<file path="config.mk">
export PLATFORM = ihp-sg13g2
export DESIGN_NAME = uart_instr_assembler
export DESIGN_NICKNAME = d
export VERILOG_FILES = /design/src/rtl/uart_pkg.sv /design/src/rtl/uart_rx_byte.sv /design/src/rtl/uart_instr_assembler.sv
export SDC_FILE = /design/constraint.sdc
export NUM_CORES = 1
export LEC_CHECK = 0
export BUFFER_PORTS_ARGS = -buffer_cell sg13g2_buf_4
export CORE_ASPECT_RATIO = 1.5
export CORE_MARGIN = 25
export CORE_UTILIZATION = 30
export DETAILED_ROUTE_END_ITERATION = 12
export GPL_ROUTABILITY_DRIVEN = 0
export PLACE_DENSITY = 0.53
export SYNTH_ARGS = -nofsm -noshare
export SYNTH_HDL_FRONTEND = slang
export SYNTH_SLANG_ARGS = --single-unit
</file>
<file path="constraint.sdc">
create_clock -name clk12 -period 1.15 [get_ports clk12]
set_input_delay 0 -clock clk12 [delete_from_list [all_inputs] [get_ports clk12]]
set_output_delay 0 -clock clk12 [all_outputs]
set_load 0.02 [all_outputs]
</file>
<file path="src/rtl/uart_pkg.sv">
// Shared UART receive constants: rx FSM state encoding, bit-period derivation
// and the number of bytes packed into one instruction word.
package uart_pkg;

  localparam logic [1:0] RX_IDLE  = 2'd0;
  localparam logic [1:0] RX_START = 2'd1;
  localparam logic [1:0] RX_DATA  = 2'd2;
  localparam logic [1:0] RX_STOP  = 2'd3;

  localparam int BYTES_PER_INSTR = 4;

  // Integer-truncated bit period in system clocks.
  function automatic int clks_per_bit(input int clk_hz, input int baud);
    return clk_hz / baud;
  endfunction

  localparam int CLKS_PER_BIT_DEF = clks_per_bit(12000000, 115200);

endpackage

</file>
<file path="src/rtl/uart_rx_byte.sv">
// 8N1 byte receiver: 2-flop rx synchroniser, start/data/stop FSM and baud counter.
// With INSTR_TIMEOUT_EN defined an extra busy output reports FSM != IDLE.
module uart_rx_byte
  import uart_pkg::*;
#(
  parameter int CLKS_PER_BIT = CLKS_PER_BIT_DEF
) (
  input  logic       clk12,
  input  logic       rstn,
  input  logic       rx,
  output logic [7:0] data,
  output logic       valid,
  output logic       frame_err
`ifdef INSTR_TIMEOUT_EN
  ,
  output logic       busy
`endif
);

  localparam logic [15:0] BIT_END  = 16'(CLKS_PER_BIT - 1);
  localparam logic [15:0] HALF_END = 16'(CLKS_PER_BIT / 2 - 1);

  logic        rx_s1, rx_s2, rx_prev;
  logic [1:0]  state;
  logic [15:0] cnt;
  logic [2:0]  bit_idx;
  logic [7:0]  shreg;
  logic        take_bit;
  logic        stop_good;

  // Synchroniser; rx_prev gives the 1->0 edge so a line held low after a
  // framing error cannot re-arm until it has returned high.
  always_ff @(posedge clk12 or negedge rstn) begin
    if (!rstn) begin
      rx_s1   <= 1'b1;
      rx_s2   <= 1'b1;
      rx_prev <= 1'b1;
    end else begin
      rx_s1   <= rx;
      rx_s2   <= rx_s1;
      rx_prev <= rx_s2;
    end
  end

  assign take_bit  = (state == RX_DATA) && (cnt == BIT_END);
  assign stop_good = (state == RX_STOP) && (cnt == BIT_END) && rx_s2;

  always_ff @(posedge clk12 or negedge rstn) begin
    if (!rstn) begin
      state     <= RX_IDLE;
      cnt       <= '0;
      bit_idx   <= '0;
      valid     <= 1'b0;
      frame_err <= 1'b0;
    end else begin
      valid     <= 1'b0;
      frame_err <= 1'b0;
      case (state)
        RX_IDLE: begin
          cnt     <= '0;
          bit_idx <= '0;
          if (rx_prev && !rx_s2) state <= RX_START;
        end
        RX_START: begin
          if (cnt == HALF_END) begin
            cnt   <= '0;
            state <= rx_s2 ? RX_IDLE : RX_DATA;
          end else begin
            cnt <= cnt + 16'd1;
          end
        end
        RX_DATA: begin
          if (cnt == BIT_END) begin
            cnt     <= '0;
            bit_idx <= bit_idx + 3'd1;
            if (bit_idx == 3'd7) state <= RX_STOP;
          end else begin
            cnt <= cnt + 16'd1;
          end
        end
        default: begin
          if (cnt == BIT_END) begin
            cnt       <= '0;
            state     <= RX_IDLE;
            valid     <= rx_s2;
            frame_err <= !rx_s2;
          end else begin
            cnt <= cnt + 16'd1;
          end
        end
      endcase
    end
  end

  // Datapath registers carry no reset; valid qualifies them.
  always_ff @(posedge clk12) begin
    if (take_bit)  shreg <= {rx_s2, shreg[7:1]};
    if (stop_good) data  <= shreg;
  end

`ifdef INSTR_TIMEOUT_EN
  assign busy = (state != RX_IDLE);
`endif

endmodule

</file>
<file path="src/rtl/uart_instr_assembler.sv">
// Packs four little-endian UART bytes into a 32-bit instruction with a 1-cycle strobe.
// Optional INSTR_TIMEOUT_EN discards a partial word after TIMEOUT_CLKS idle clocks.
module uart_instr_assembler
  import uart_pkg::*;
#(
  parameter int CLK_HZ = 12000000,
  parameter int BAUD   = 115200
`ifdef INSTR_TIMEOUT_EN
  ,
  parameter int TIMEOUT_CLKS = 120000
`endif
) (
  input  logic        clk12,
  input  logic        rstn,
  input  logic        rx,
  output logic [31:0] instruction,
  output logic        instruction_rcv,
  output logic        frame_err,
  output logic [1:0]  byte_count
);

  localparam logic [1:0] LAST_LANE = 2'(BYTES_PER_INSTR - 1);

  logic [7:0] rx_data;
  logic       rx_valid;
  logic       rx_frame_err;
  logic [7:0] lanes [3];

`ifdef INSTR_TIMEOUT_EN
  logic        rx_busy;
  logic [31:0] idle_cnt;
  logic        timeout_hit;
`endif

  uart_rx_byte #(
    .CLKS_PER_BIT(clks_per_bit(CLK_HZ, BAUD))
  ) u_rx (
    .clk12    (clk12),
    .rstn     (rstn),
    .rx       (rx),
    .data     (rx_data),
    .valid    (rx_valid),
    .frame_err(rx_frame_err)
`ifdef INSTR_TIMEOUT_EN
    ,
    .busy     (rx_busy)
`endif
  );

  assign frame_err = rx_frame_err;

`ifdef INSTR_TIMEOUT_EN
  // Idle clocks with a partial word pending; any start bit restarts the count.
  always_ff @(posedge clk12 or negedge rstn) begin
    if (!rstn) begin
      idle_cnt <= '0;
    end else if (rx_busy || byte_count == 2'd0) begin
      idle_cnt <= '0;
    end else if (!timeout_hit) begin
      idle_cnt <= idle_cnt + 32'd1;
    end
  end

  assign timeout_hit = (idle_cnt == 32'(TIMEOUT_CLKS));
`endif

  always_ff @(posedge clk12 or negedge rstn) begin
    if (!rstn) begin
      instruction     <= '0;
      instruction_rcv <= 1'b0;
      byte_count      <= '0;
    end else begin
      instruction_rcv <= 1'b0;
      if (rx_frame_err) begin
        byte_count <= '0;
      end else if (rx_valid) begin
        if (byte_count == LAST_LANE) begin
          instruction     <= {rx_data, lanes[2], lanes[1], lanes[0]};
          instruction_rcv <= 1'b1;
          byte_count      <= '0;
        end else begin
          byte_count <= byte_count + 2'd1;
        end
      end
`ifdef INSTR_TIMEOUT_EN
      else if (timeout_hit) begin
        byte_count <= '0;
      end
`endif
    end
  end

  // Lanes are only read behind byte_count, so stale contents are harmless.
  always_ff @(posedge clk12) begin
    if (rx_valid && byte_count != LAST_LANE) lanes[byte_count] <= rx_data;
  end

endmodule

</file>
## Yosys cells after proc, flatten, opt, wreduce, memory -nomap -nowiden

Memories as Yosys holds them, arrays and structs flattened. A register that Yosys moved wholly into a read port is not among the register bits.
Cells that the tools add are included.

| word-level totals | value |
|---|---|
| bits in registers | 77 |
| bits in writable memories | 24 |
| input bits | 3 |
| output and inout port bits | 36 |
| memories kept | 1 |

| operators by class | value |
|---|---|
| add/subtract/negate cells | 3 |
| equal/unequal tests | 12 |
| multiplexer cells | 24 |
| bitwise gates (word level) | 1 |
| reduce and logical (&&, ||, !) cells | 17 |

Memory list:

| memory | words | bits a word | read ports | clocked after memory_dff | write ports | line | source |
|---|---|---|---|---|---|---|---|
| lanes | 3 | 8 | 3 | 3 | 1 | uart_instr_assembler.sv:27 | `logic [7:0] lanes [3];` |

Operators by type and width:

| kind | count |
|---|---|
| 2-to-1 mux 16 bit | 2 |
| case mux 16 bit (2 select lines) | 1 |
| 2-to-1 mux 2 bit | 9 |
| adder 16 x 1 -> 16 bit, second input constant | 1 |
| equality test 16 x 6 -> 1 bit, second input constant | 1 |
| equality test 16 x 7 -> 1 bit, second input constant | 1 |
| 2-to-1 mux 1 bit | 9 |
| equality test 2 bit, second input constant | 3 |
| != test 2 bit, second input constant | 3 |
| case mux 2 bit (3 select lines) | 1 |
| case mux 3 bit (2 select lines) | 1 |
| logical AND 1 bit | 5 |
| AND reduction 5 bit | 1 |
| logical NOT 1 bit | 4 |
| != test 2 x 1 -> 1 bit, second input constant | 2 |
| nonzero test 2 bit | 2 |
| adder 3 x 1 -> 3 bit, second input constant | 1 |
| equality test 3 bit, second input constant | 1 |
| 2-to-1 mux 3 bit | 1 |
| AND reduction 3 bit | 1 |
| nonzero test 3 bit | 1 |
| OR reduction 3 bit | 1 |
| adder 2 x 1 -> 2 bit, second input constant | 1 |
| equality test 2 x 1 -> 1 bit, second input constant | 1 |
| other kinds (3) | 3 |

## Depth between registers and ports, before layout

Gate-level depths: netlist (run 1).

| logic depth | value |
|---|---|
| depth after elaboration | 4 |
| gate-level depth with buffers | 7 |
| depth with buffers taken out | 5 |

## Hierarchy

From an unflattened synthesis (run 1), not the netlist that was laid out.

| second synthesis, totals | value |
|---|---|
| cells, all modules | 294 |
| area, all modules | 7504.2 sq um |

By module, submodules not included:

| module | times used | cells each | area each (sq um) | seq. area each (sq um) |
|---|---|---|---|---|
| uart_instr_assembler | 1 | 131 | 4118.7 | 2890.3 |
| uart_rx_byte | 1 | 163 | 3385.6 | 2057.5 |

## Worst setup path before layout (run 1)

No wires, ideal clock.

| timing path | value |
|---|---|
| kind | reg2reg |
| start | reg byte_count[0] |
| end | reg instruction[0], read port of lanes |
| data arrival time | 1.006 ns |
| required time | 1.028 ns |
| setup slack | 0.022 ns |
| stages on the path, launching flop included | 5 |
| period minus slack after synthesis | 1.128 ns |
| cell sequence | dfrbpq_1 > nand2_1 > nor3_2 > buf_1 > mux2_1 |

| between the ends | value |
|---|---|
| longest elaborated chain between the ends | 2 |

Ends and longest elaborated chain:

| what | line | source |
|---|---|---|
| start, declared | uart_instr_assembler.sv:19 | `output logic [1:0] byte_count` |
| start signal, assigned | uart_instr_assembler.sv:82 | `byte_count <= byte_count + 2'd1;` |
| equality test 2 bit | uart_instr_assembler.sv:77 | `if (byte_count == LAST_LANE) begin` |
| AND reduction 3 bit (no source line) | -- |  |
| end, declared | uart_instr_assembler.sv:16 | `output logic [31:0] instruction,` |

No other way between the ends.
A chain may end at the register's enable or synchronous reset.

## Worst setup path in the final report (run 1)

| timing path | value |
|---|---|
| start | reg u_rx.cnt[6] |
| end | reg u_rx.data[3] |

| between the ends | value |
|---|---|
| longest elaborated chain between the ends | 3 |

Ends and longest elaborated chain:

| what | line | source |
|---|---|---|
| start, declared | uart_rx_byte.sv:25 | `logic [15:0] cnt;` |
| start signal, assigned | uart_rx_byte.sv:69 | `cnt <= cnt + 16'd1;` |
| start signal, assigned | uart_rx_byte.sv:78 | `cnt <= cnt + 16'd1;` |
| start signal, assigned | uart_rx_byte.sv:88 | `cnt <= cnt + 16'd1;` |
| equality test 16 x 7 -> 1 bit | uart_rx_byte.sv:46 | `assign stop_good = (state == RX_STOP) && (cnt == BIT_END) && rx_s2;` |
| logical AND 1 bit (2 in a row) | uart_rx_byte.sv:46 |  |
| end signal, assigned | uart_rx_byte.sv:98 | `if (stop_good) data <= shreg;` |
| end, declared | uart_rx_byte.sv:11 | `output logic [7:0] data,` |

No other way between the ends.

==> impl_metrics.tcl, run 1 <==
set metrics [dict create \
    status "finished with violations" \
    violations "max-fanout violations" \
    clkLatencyLatePin_ns 0.29 \
    endpoint_kind "flop" \
    min_period_ns 1.118 \
    antenna_cells 0 \
    die_area_sq_mm 0.04372 \
    vias 2489 \
    die_h_um 243.9 \
    final.period_utilization 0.9725 \
    synthCells 298 \
    ys_seq_elements 101 \
    fmax_mhz 894.2 \
    rsz0062_at_grt "true" \
    vias_per_cell 5.593 \
    clk_pin_slew_ns 0.03 \
    cp-startpoint "u_rx.cnt[6]" \
    first_pass_iters 4 \
    yosysUniqueCellTypes 32 \
    min_path_type "in2async" \
    ant_nets 0 \
    synth_comb_area_leader "multiplexers" \
    htreeDepth 4 \
    drc 0 \
    drt_iter0_markers 104 \
    criticalPathCategory "reg2reg" \
    clock_path_buffers 2 \
    maxCapViolations 0 \
    area_growth_pct 26.95 \
    grt_first_pass_wirelength_um 17660 \
    r2r_cells 6 \
    power_density_mw_per_mm2 906.5 \
    endpoint "u_rx.data[3]" \
    yosys.area_share.simple 0.1023 \
    final_nets 439 \
    io_pins 39 \
    power.leakage_nw 986.9 \
    wl_um 11530 \
    ir_worst_vdd_v 0.01125 \
    drv_slew 0 \
    synth_seq_area_share 0.6581 \
    slew_headroom 0.9187 \
    tns_ns 0 \
    grt_usage 0.03731 \
    crit_path_max_fanout 8 \
    timing.rr.end "u_rx.data[3]" \
    final_hold_viol_count 0 \
    syn_area_sq_mm 0.007519 \
    numCtsBuffers 17 \
    tap_cells 0 \
    required_ns 1.32 \
    grt_overflow 0 \
    r2r_setup_slack_ns 0.03 \
    antenna_found_initial 0 \
    cts_tree "built" \
    drive_gt1_frac 0.1865 \
    initial_core_util 0.3093 \
    cts-root-buf "buf_8" \
    synthMuxAreaShare 0.1786 \
    setup_viol_count_final 0 \
    portBuffers 38 \
    holdWs_ns 0.06174 \
    clock_skew_ns 0.006906 \
    design.core.area_sq_mm 0.02431 \
    grt_pass1_vias 2599 \
    synth_warnings 1 \
    grt_max_degree 17 \
    synth-xor-area-share 0.03089 \
    critPathArrivalTime_ns 1.29 \
    hpwl_um 8660 \
    cts.sinks 101 \
    rows 50 \
    drv_fanout 1 \
    synth_compound_gate_area_share 0.01158 \
    start_kind "flop" \
    r2r_start "u_rx.cnt[6]" \
    die-width_um 179.3 \
    wl_per_cell_um 25.90 \
    tightest_slew_ns 0.2037 \
    avgSynthCellArea_sq_um 25.23 \
]
## how the worst min path moves through the flow
stage	from	end	slack (ns)	depth (start not counted)
detailed placement	rx	u_rx.rx_s1	0.13	2
CTS	rstn	instruction[8]	0.05	2
global placement	rx	u_rx.rx_s1	0.13	2
finish	rstn	instruction[8]	0.06	2
global route	rstn	instruction[8]	0.05	2
floorplan	rx	u_rx.rx_s1	0.05	1
## report_power, final
| part | internal [mW] | switching, mW | total, mW |
|---|---|---|---|
| registers | 4.96 | 0.0928 | 5.05 |
| logic | 0.189 | 0.284 | 0.473 |
| clock network | 2.11 | 1.02 | 3.13 |
## synthesized netlist by cell type (all sizes together)
cell / instances / area share
dfrbpq: 101 / 0.66
mux2: 74 / 0.18
nor2: 25 / 0.025
buf: 10 / 0.012
nand2: 10 / 0.0097
xnor2: 10 / 0.019
nor3: 9 / 0.013
inv: 8 / 0.0058
nand4: 8 / 0.012
nand3: 7 / 0.0084
xor2: 6 / 0.012
and2: 4 / 0.0048
a21oi: 3 / 0.0043
and3: 3 / 0.0051
and4: 3 / 0.0058
nor4: 3 / 0.0072
a21o: 2 / 0.0034
nand3b: 2 / 0.0034
nor2b: 2 / 0.0029
o21ai: 2 / 0.0024
or2: 2 / 0.0024
a22oi: 1 / 0.0014
nand2b: 1 / 0.0012
or4: 1 / 0.0019
tiehi: 1 / 0.00097
## through the flow
stage	instances	area, sq um	power, mW	setup slack [ns]	util
finish	445	9546	8.653	0.03165	0.3926
global route	445	9546	8.917	-0.05665	0.3926
CTS	441	9493	8.683	-0.02386	0.3904
detailed placement	411	8651	5.520	-0.04235	0.3558
global placement	411	8651	5.519	-0.01599	0.3558
floorplan	337	7802	5.355	0.02204	-
## cell type report
cell class | instances | area, sq um
clock inverter | 11 | 59.88
clock buffer | 17 | 749.3
inverter | 8 | 43.55
fill | 1467 | 14770
multi-input combinational | 178 | 2448
tie | 40 | 290.3
sequential | 101 | 4953
timing repair buffer | 90 | 1002
## sequential cells by signal, indices dropped and copies added, names as in the netlist
name and count:
u_rx.rx_s2 1, u_rx.state 2, u_rx.valid 1, byte_count 2, u_rx.frame_err 1, u_rx.rx_prev 1
u_rx.data 8, lanes 24, instruction 32, u_rx.bit_idx 3, u_rx.cnt 16, u_rx.rx_s1 1
instruction_rcv 1, u_rx.shreg 8
## cell usage in the layout, fill, tap and decap left out, types with 2 or more instances in the layout
master	n
dfrbpq_2	3
nor3_1	6
inv_1	19
nand4_1	8
nand3_1	7
buf_8	3
or2_1	2
xnor2_1	10
dfrbpq_1	98
nor2_1	22
buf_2	9
and2_1	4
nor2_2	3
mux2_1	74
buf_1	38
and4_1	2
and3_1	3
a21oi_1	2
a21o_1	2
nor4_2	2
xor2_1	6
buf_16	16
nor2b_2	2
buf_4	40
o21ai_1	2
nand3b_1	2
nand2_1	10
nor3_2	3
tiehi	40
## what timing repair did
action | 4_1_cts | 5_1_grt
hold buffers | 1 | 0
endpoints found under the hold margin | 1 | 0
pin swaps | 3 | 8
setup buffers | 1 | 4
resized for setup | 2 | 7
setup endpoints to repair | 10 | 32
## cells by family (layout without fill, tap and decap cells)
family          after synthesis  after routing
other cells                   1             40
compound gates                8              8
buf+inv                      18            126
mux                          74             74
simple gates                 80             80
flops                       101            101
xor+xnor                     16             16
## metal layers
layer	share of wire	up-vias	wire length (um)	GRT usage
Metal1	-	1369	-	-
Metal3	0.38	19	4415	0.05171
Metal4	0.0086	0	99	0
Metal5	0	-	0	0
Metal2	0.61	1101	7011	0.1031
## critical path: stages (launching register included)
cell and delay (ns):
dfrbpq_1 0.18, nor2b_2 0.11, and3_1 0.12, nand3b_1 0.13
or4_1 0.21, buf_8 0.10, mux2_1 0.13
Note: power is estimated with default switching activity, not from simulation.
==> run 2, diff against run 1 <==
Settings changed: PLACE_DENSITY 0.53 to not set.
Clock period 1.15 ns to 1 ns, I/O delays scaled along.
==> run 2 against run 1 <==
The run ends with max-fanout violations, negative setup slack unresolved. Register-to-register slack got worse by 0.16 ns. Utilization is 1.5 points higher. Worst hold slack gained 0.13 ns. Cell count grew 6.7%. Design area increased by 3.9%. Clock power up 17%. Critical path type unchanged. Non-clock buffer count is 26 higher. Maximum frequency is 1.1% lower. Routed wire length is 2.1% lower. Via count is 2.6% higher. Sequential power is 15% higher. Highest routed layer unchanged. Die area unchanged.
==> impl_metrics.tcl, run 2 (synthesis results as in run 1) <==
set metrics [dict create \
    hpwl_um 8567 \
    min_path_type "reg2reg" \
    slew_headroom 0.9104 \
    drv_fanout 1 \
    dpl.cell_count 429 \
    clock_skew_ns 0.007537 \
    ir_worst_vdd_v 0.01873 \
    antenna_cells 0 \
    clock_path_buffers 2 \
    drive_gt1_frac 0.2379 \
    instances_no_fill 475 \
    crit_slowest_cell "and4_2" \
    drc 0 \
    required_ns 1.18 \
    crit_path_max_fanout 6 \
    drv_slew 0 \
    first_pass_iters 4 \
    top_regs "instruction: 32 flops, lanes: 24 flops, u_rx.cnt: 16 flops" \
    start_kind "flop" \
    maxCapViolations 0 \
    critical_path.max_stage_delay_ns 0.22 \
    final_cell_mix "93 x dfrbpq_1, 74 x mux2_1, 52 x buf_1, 43 x buf_4, 40 x tiehi" \
    power_density_mw_per_mm2 1026 \
    die-width_um 179.3 \
    rows 50 \
    drt_iter0_markers 129 \
    cts-root-buf "buf_8" \
    final_nets 465 \
    wl_per_cell_um 23.76 \
    vias_per_cell 5.375 \
    fmax_mhz 884.6 \
    cp-startpoint "u_rx.cnt[15]" \
    n_fill_cell 1426 \
    path_cells "nor4_2, and4_2, buf_8, nand4_1, mux2_1, a21o_1" \
    tns_ns -2.851 \
    initial_core_util 0.3093 \
    clkLatencyLatePin_ns 0.30 \
    wl_um 11290 \
    criticalPathCategory "reg2reg" \
    final.period_utilization 1.130 \
    cts.sinks 101 \
    htreeDepth 4 \
    antenna_found_initial 0 \
    power.leakage_nw 974.4 \
    largest_reg_flops 32 \
    final_common_cell "dfrbpq_1" \
    violations "max-fanout violations, negative setup slack" \
    portBuffers 38 \
    tightest_slew_ns 0.2247 \
    numCtsBuffers 17 \
    critPathArrivalTime_ns 1.31 \
    min_period_ns 1.130 \
    tap_cells 0 \
    grt_max_degree 17 \
    die_h_um 243.9 \
    grt_pass1_vias 2691 \
    final_hold_viol_count 0 \
    area_growth_pct 31.85 \
    rsz0062_at_grt "true" \
    endpoint_kind "flop" \
    cts_tree "built" \
    vias 2553 \
    min-delay-start "u_rx.rx_s1" \
    status "finished with violations" \
    ant_nets 0 \
    r2r_start "u_rx.cnt[15]" \
    clk_pin_slew_ns 0.03 \
    grt_overflow 0 \
    io_pins 39 \
    grt_first_pass_wirelength_um 17990 \
    grt_usage 0.03683 \
    setup_viol_count_final 33 \
    top_register "instruction" \
    die_area_sq_mm 0.04372 \
    layout_setup_ws_ns -0.1304 \
    design.core.area_sq_mm 0.02431 \
]
run 2: changes by cell type in the layout (fill, tap and decap cells not counted), moves of 2 or more:
cell      delta
nor3_2       +3
dfrbpq_1     -5
nor2_1       -2
buf_4        +3
nand2_2      +5
buf_8        +3
buf_2        +9
dfrbpq_2     +5
nor2_2       +2
nor3_1       -3
buf_1       +14
nand2_1      -5
run 2: report_power, final:
group / switching, mW / internal [mW]
Clock: 1.17 / 2.47
Sequential: 0.0865 / 5.71
Combinational: 0.394 / 0.344
Total: 1.65 / 8.52
run 2: metrics by stage:
step | utilization | area [sq um] | hold slack, ns | power [mW] | setup slack, ns
floorplan | - | 7867 | 0.05084 | 6.173 | -0.06062
global placement | 0.3634 | 8834 | 0.1273 | 6.423 | -0.1244
detailed placement | 0.3634 | 8834 | 0.1276 | 6.445 | -0.1472
CTS | 0.4039 | 9820 | 0.1853 | 10.19 | -0.1406
global route | 0.4078 | 9914 | 0.1688 | 10.48 | -0.1816
finish | 0.4078 | 9914 | 0.1919 | 10.18 | -0.1304
run 2: area by class of cell:
type | count | area, sq um | area share
Clock buffer | 21 | 778.4 | 0.07851
Clock inverter | 11 | 59.88 | 0.006040
Inverter | 8 | 43.55 | 0.004392
Multi-Input combinational cell | 178 | 2493 | 0.2515
Sequential cell | 101 | 4962 | 0.5005
Tie cell | 40 | 290.3 | 0.02928
Timing Repair Buffer | 116 | 1286 | 0.1298
run 2: critical path: cells and delay by family, from the launching register on:
| kind | cells | cell delay, ns |
|---|---|---|
| AOI/OAI and AO/OA | 1 | 0.11 |
| buffers and inverters | 1 | 0.09 |
| DFF | 1 | 0.19 |
| muxes | 1 | 0.16 |
| and+or+nand+nor | 3 | 0.48 |
run 2: path summary, 6_finish.rpt:
path | to | slack [ns] | cells after the start
setup reg to reg | u_rx.bit_idx[2] | -0.13 | 6
hold / removal | u_rx.rx_s2 | 0.19 | 0
hold reg to reg | u_rx.rx_s2 | 0.19 | 0
max in group asynchronous | instruction[20] | 0.37 | 4
min in group asynchronous | u_rx.rx_s1 | 0.30 | 2
setup / recovery | u_rx.bit_idx[2] | -0.13 | 6
run 2: per-layer routing:
metal | share of wire | track usage | up-vias | wire length (um)
Metal5 | 0 | 0 | - | 0
Metal4 | 0.0047 | 0 | 0 | 53
Metal3 | 0.39 | 0.05131 | 19 | 4448
Metal2 | 0.60 | 0.1015 | 1112 | 6785
Metal1 | - | - | 1422 | -
run 2: what timing repair did:
item | CTS | global route
cloned | 0 | 0
setup endpoints to repair | 36 | 53
setup buffers | 7 | 8
pin swaps | 21 | 10
resized for setup | 15 | 9
hold endpoints to repair | 2 | 0
hold buffers | 2 | 0
==> run 3, diff against run 2 <==
Clock period 1 ns to 0.9 ns, I/O delays scaled along.
==> run 3 against run 2 <==
Combinational power grew 26%. Critical path depth fell by 1. The flow still finishes with violations (max-fanout violations, negative setup slack). Global-route usage increased by 0.13 points.
==> impl_metrics.tcl, run 3 (synthesis results as in run 1) <==
set metrics [dict create \
    status "finished with violations" \
    violations "max-fanout violations, negative setup slack" \
    drv_slew 0 \
    ir_worst_vdd_v 0.01894 \
    die_h_um 243.9 \
    initial_core_util 0.3093 \
    top_register "instruction" \
    p_sw_frac 0.1638 \
    power.leakage_nw 960.9 \
    grt_overflow 0 \
    clock_path_buffers 2 \
    drv_fanout 1 \
    clkLatencyLatePin_ns 0.30 \
    htreeDepth 4 \
    min_path_type "reg2reg" \
    slew_headroom 0.8987 \
    grt_max_degree 17 \
    p_switching_mw 1.870 \
    antenna_cells 0 \
    pwr-share-seq 0.564 \
    vias_per_cell 5.377 \
    drt_iter0_markers 133 \
    cts-root-buf "buf_8" \
    drive_gt1_frac 0.2424 \
    wl_um 11780 \
    final_nets 481 \
    maxCapViolations 0 \
    crit_slowest_cell "and4_2" \
    path_cells "nor4_2, and4_2, nand4_1, buf_4, mux2_1" \
    timing.rr.end "u_rx.shreg[6]" \
    rsz0062_at_grt "true" \
    holdPathStages 0 \
    tns_ns -7.521 \
    total_power_mw 11.42 \
    endpoint_kind "flop" \
    cts.sinks 101 \
    final_common_cell "dfrbpq_1" \
    crit_path_max_fanout 8 \
    top_regs "instruction: 32 flops, lanes: 24 flops, u_rx.cnt: 16 flops" \
    grt_usage 0.03813 \
    clockPowerShare 0.354 \
    ant_nets 0 \
    start_kind "flop" \
    r2r_start "u_rx.cnt[15]" \
    cp-startpoint "u_rx.cnt[15]" \
    first_pass_iters 4 \
    hold_end "u_rx.rx_s2" \
    r2r_setup_slack_ns -0.24 \
    critical_path.max_stage_delay_ns 0.25 \
    critPathArrivalTime_ns 1.32 \
    min-delay-start "u_rx.rx_s1" \
    clock_skew_ns 0.005452 \
    power_density_mw_per_mm2 1117 \
    tap_cells 0 \
    vias 2640 \
    final_hold_viol_count 0 \
    pwr-share-comb 0.081 \
    wl_metal2_um 7175 \
    hpwl_um 8858 \
    intPower_mw 9.546 \
    grt_first_pass_wirelength_um 18370 \
    min_period_ns 1.142 \
    criticalPathCategory "reg2reg" \
    cp_top_family "simple AND/OR/NAND/NOR gates" \
    setup_viol_count_final 37 \
    final_cell_mix "90 x dfrbpq_1, 74 x mux2_1, 69 x buf_1, 42 x buf_4, 40 x tiehi" \
    grt_pass1_vias 2769 \
    design.core.area_sq_mm 0.02431 \
    route.metal4.wl_um 110 \
    cp.buffers_inverters 1 \
    clk_pin_slew_ns 0.03 \
    die-width_um 179.3 \
    tightest_slew_ns 0.2540 \
    die_area_sq_mm 0.04372 \
    cts_tree "built" \
    final.period_utilization 1.269 \
    fmax_mhz 875.8 \
    wl_per_cell_um 23.99 \
    largest_reg_flops 32 \
    numCtsBuffers 17 \
    drc 0 \
    io_pins 39 \
    r2r_cells 5 \
    layout_setup_ws_ns -0.2418 \
    required_ns 1.08 \
    area_growth_pct 35.98 \
    portBuffers 38 \
    rows 50 \
    wl_metal3_um 4493 \
    antenna_found_initial 0 \
]
==> run 3: changes by cell type in the layout (fill, tap and decap cells not counted), sizes merged <==
cell | previous run | this run
buf | 135 | 151
==> run 3: layout make-up <==
class / instances / area (sq um)
clock buffer: 21 / 778.4
clock inverter: 11 / 59.88
fill: 1410 / 14090
inverter: 8 / 45.36
multi-input combinational: 178 / 2506
sequential: 101 / 4968
tie: 40 / 290.3
timing repair buffer: 132 / 1577
==> run 3: power groups by stage <==
| stage | registers, mW | logic, mW | clock network [mW] |
|---|---|---|---|
| final | 6.44 | 0.928 | 4.04 |
| after CTS | 6.44 | 0.846 | 4.13 |
| after global routing | 6.45 | 1.01 | 4.31 |
| after detailed placement | 6.48 | 0.722 | 0 |
| after floorplan | 6.48 | 0.410 | 0 |
| after global placement | 6.48 | 0.698 | 0 |
==> run 3: worst max path at each step <==
stage / slack (ns) / cells after the start / to
6_report: -0.24 / 5 / u_rx.shreg[6]
5_1_grt: -0.34 / 7 / u_rx.cnt[15]
4_1_cts: -0.25 / 5 / u_rx.shreg[6]
3_5_place_dp: -0.26 / 5 / u_rx.shreg[6]
3_3_place_gp: -0.23 / 6 / u_rx.cnt[6]
2_1_floorplan: -0.16 / 6 / u_rx.data[0]
==> run 3: through the flow <==
step,setup slack (ns),util,hold slack [ns],cell area [sq um],cells
2_1_floorplan,-0.1606,-,0.05084,7893,337
3_3_place_gp,-0.2302,0.3719,0.1274,9041,441
3_5_place_dp,-0.2613,0.3719,0.1266,9041,441
4_1_cts,-0.2472,0.4150,0.1761,10090,488
5_1_grt,-0.3420,0.4205,0.1803,10220,491
6_report,-0.2418,0.4205,0.1934,10220,491
==> run 3: timing repair <==
item | CTS | global route
hold endpoints to repair | 4 | 0
hold buffers | 2 | 0
setup endpoints to repair | 37 | 64
resized for setup | 14 | 16
setup buffers | 14 | 6
pin swaps | 15 | 11
==> run 3: per-layer routing <==
metal,global-route usage,vias to the layer above,part of all wire
Metal1,-,1467,-
Metal5,0,-,0
Metal4,0,0,0.0093
Metal2,0.1058,1148,0.61
Metal3,0.05252,25,0.38
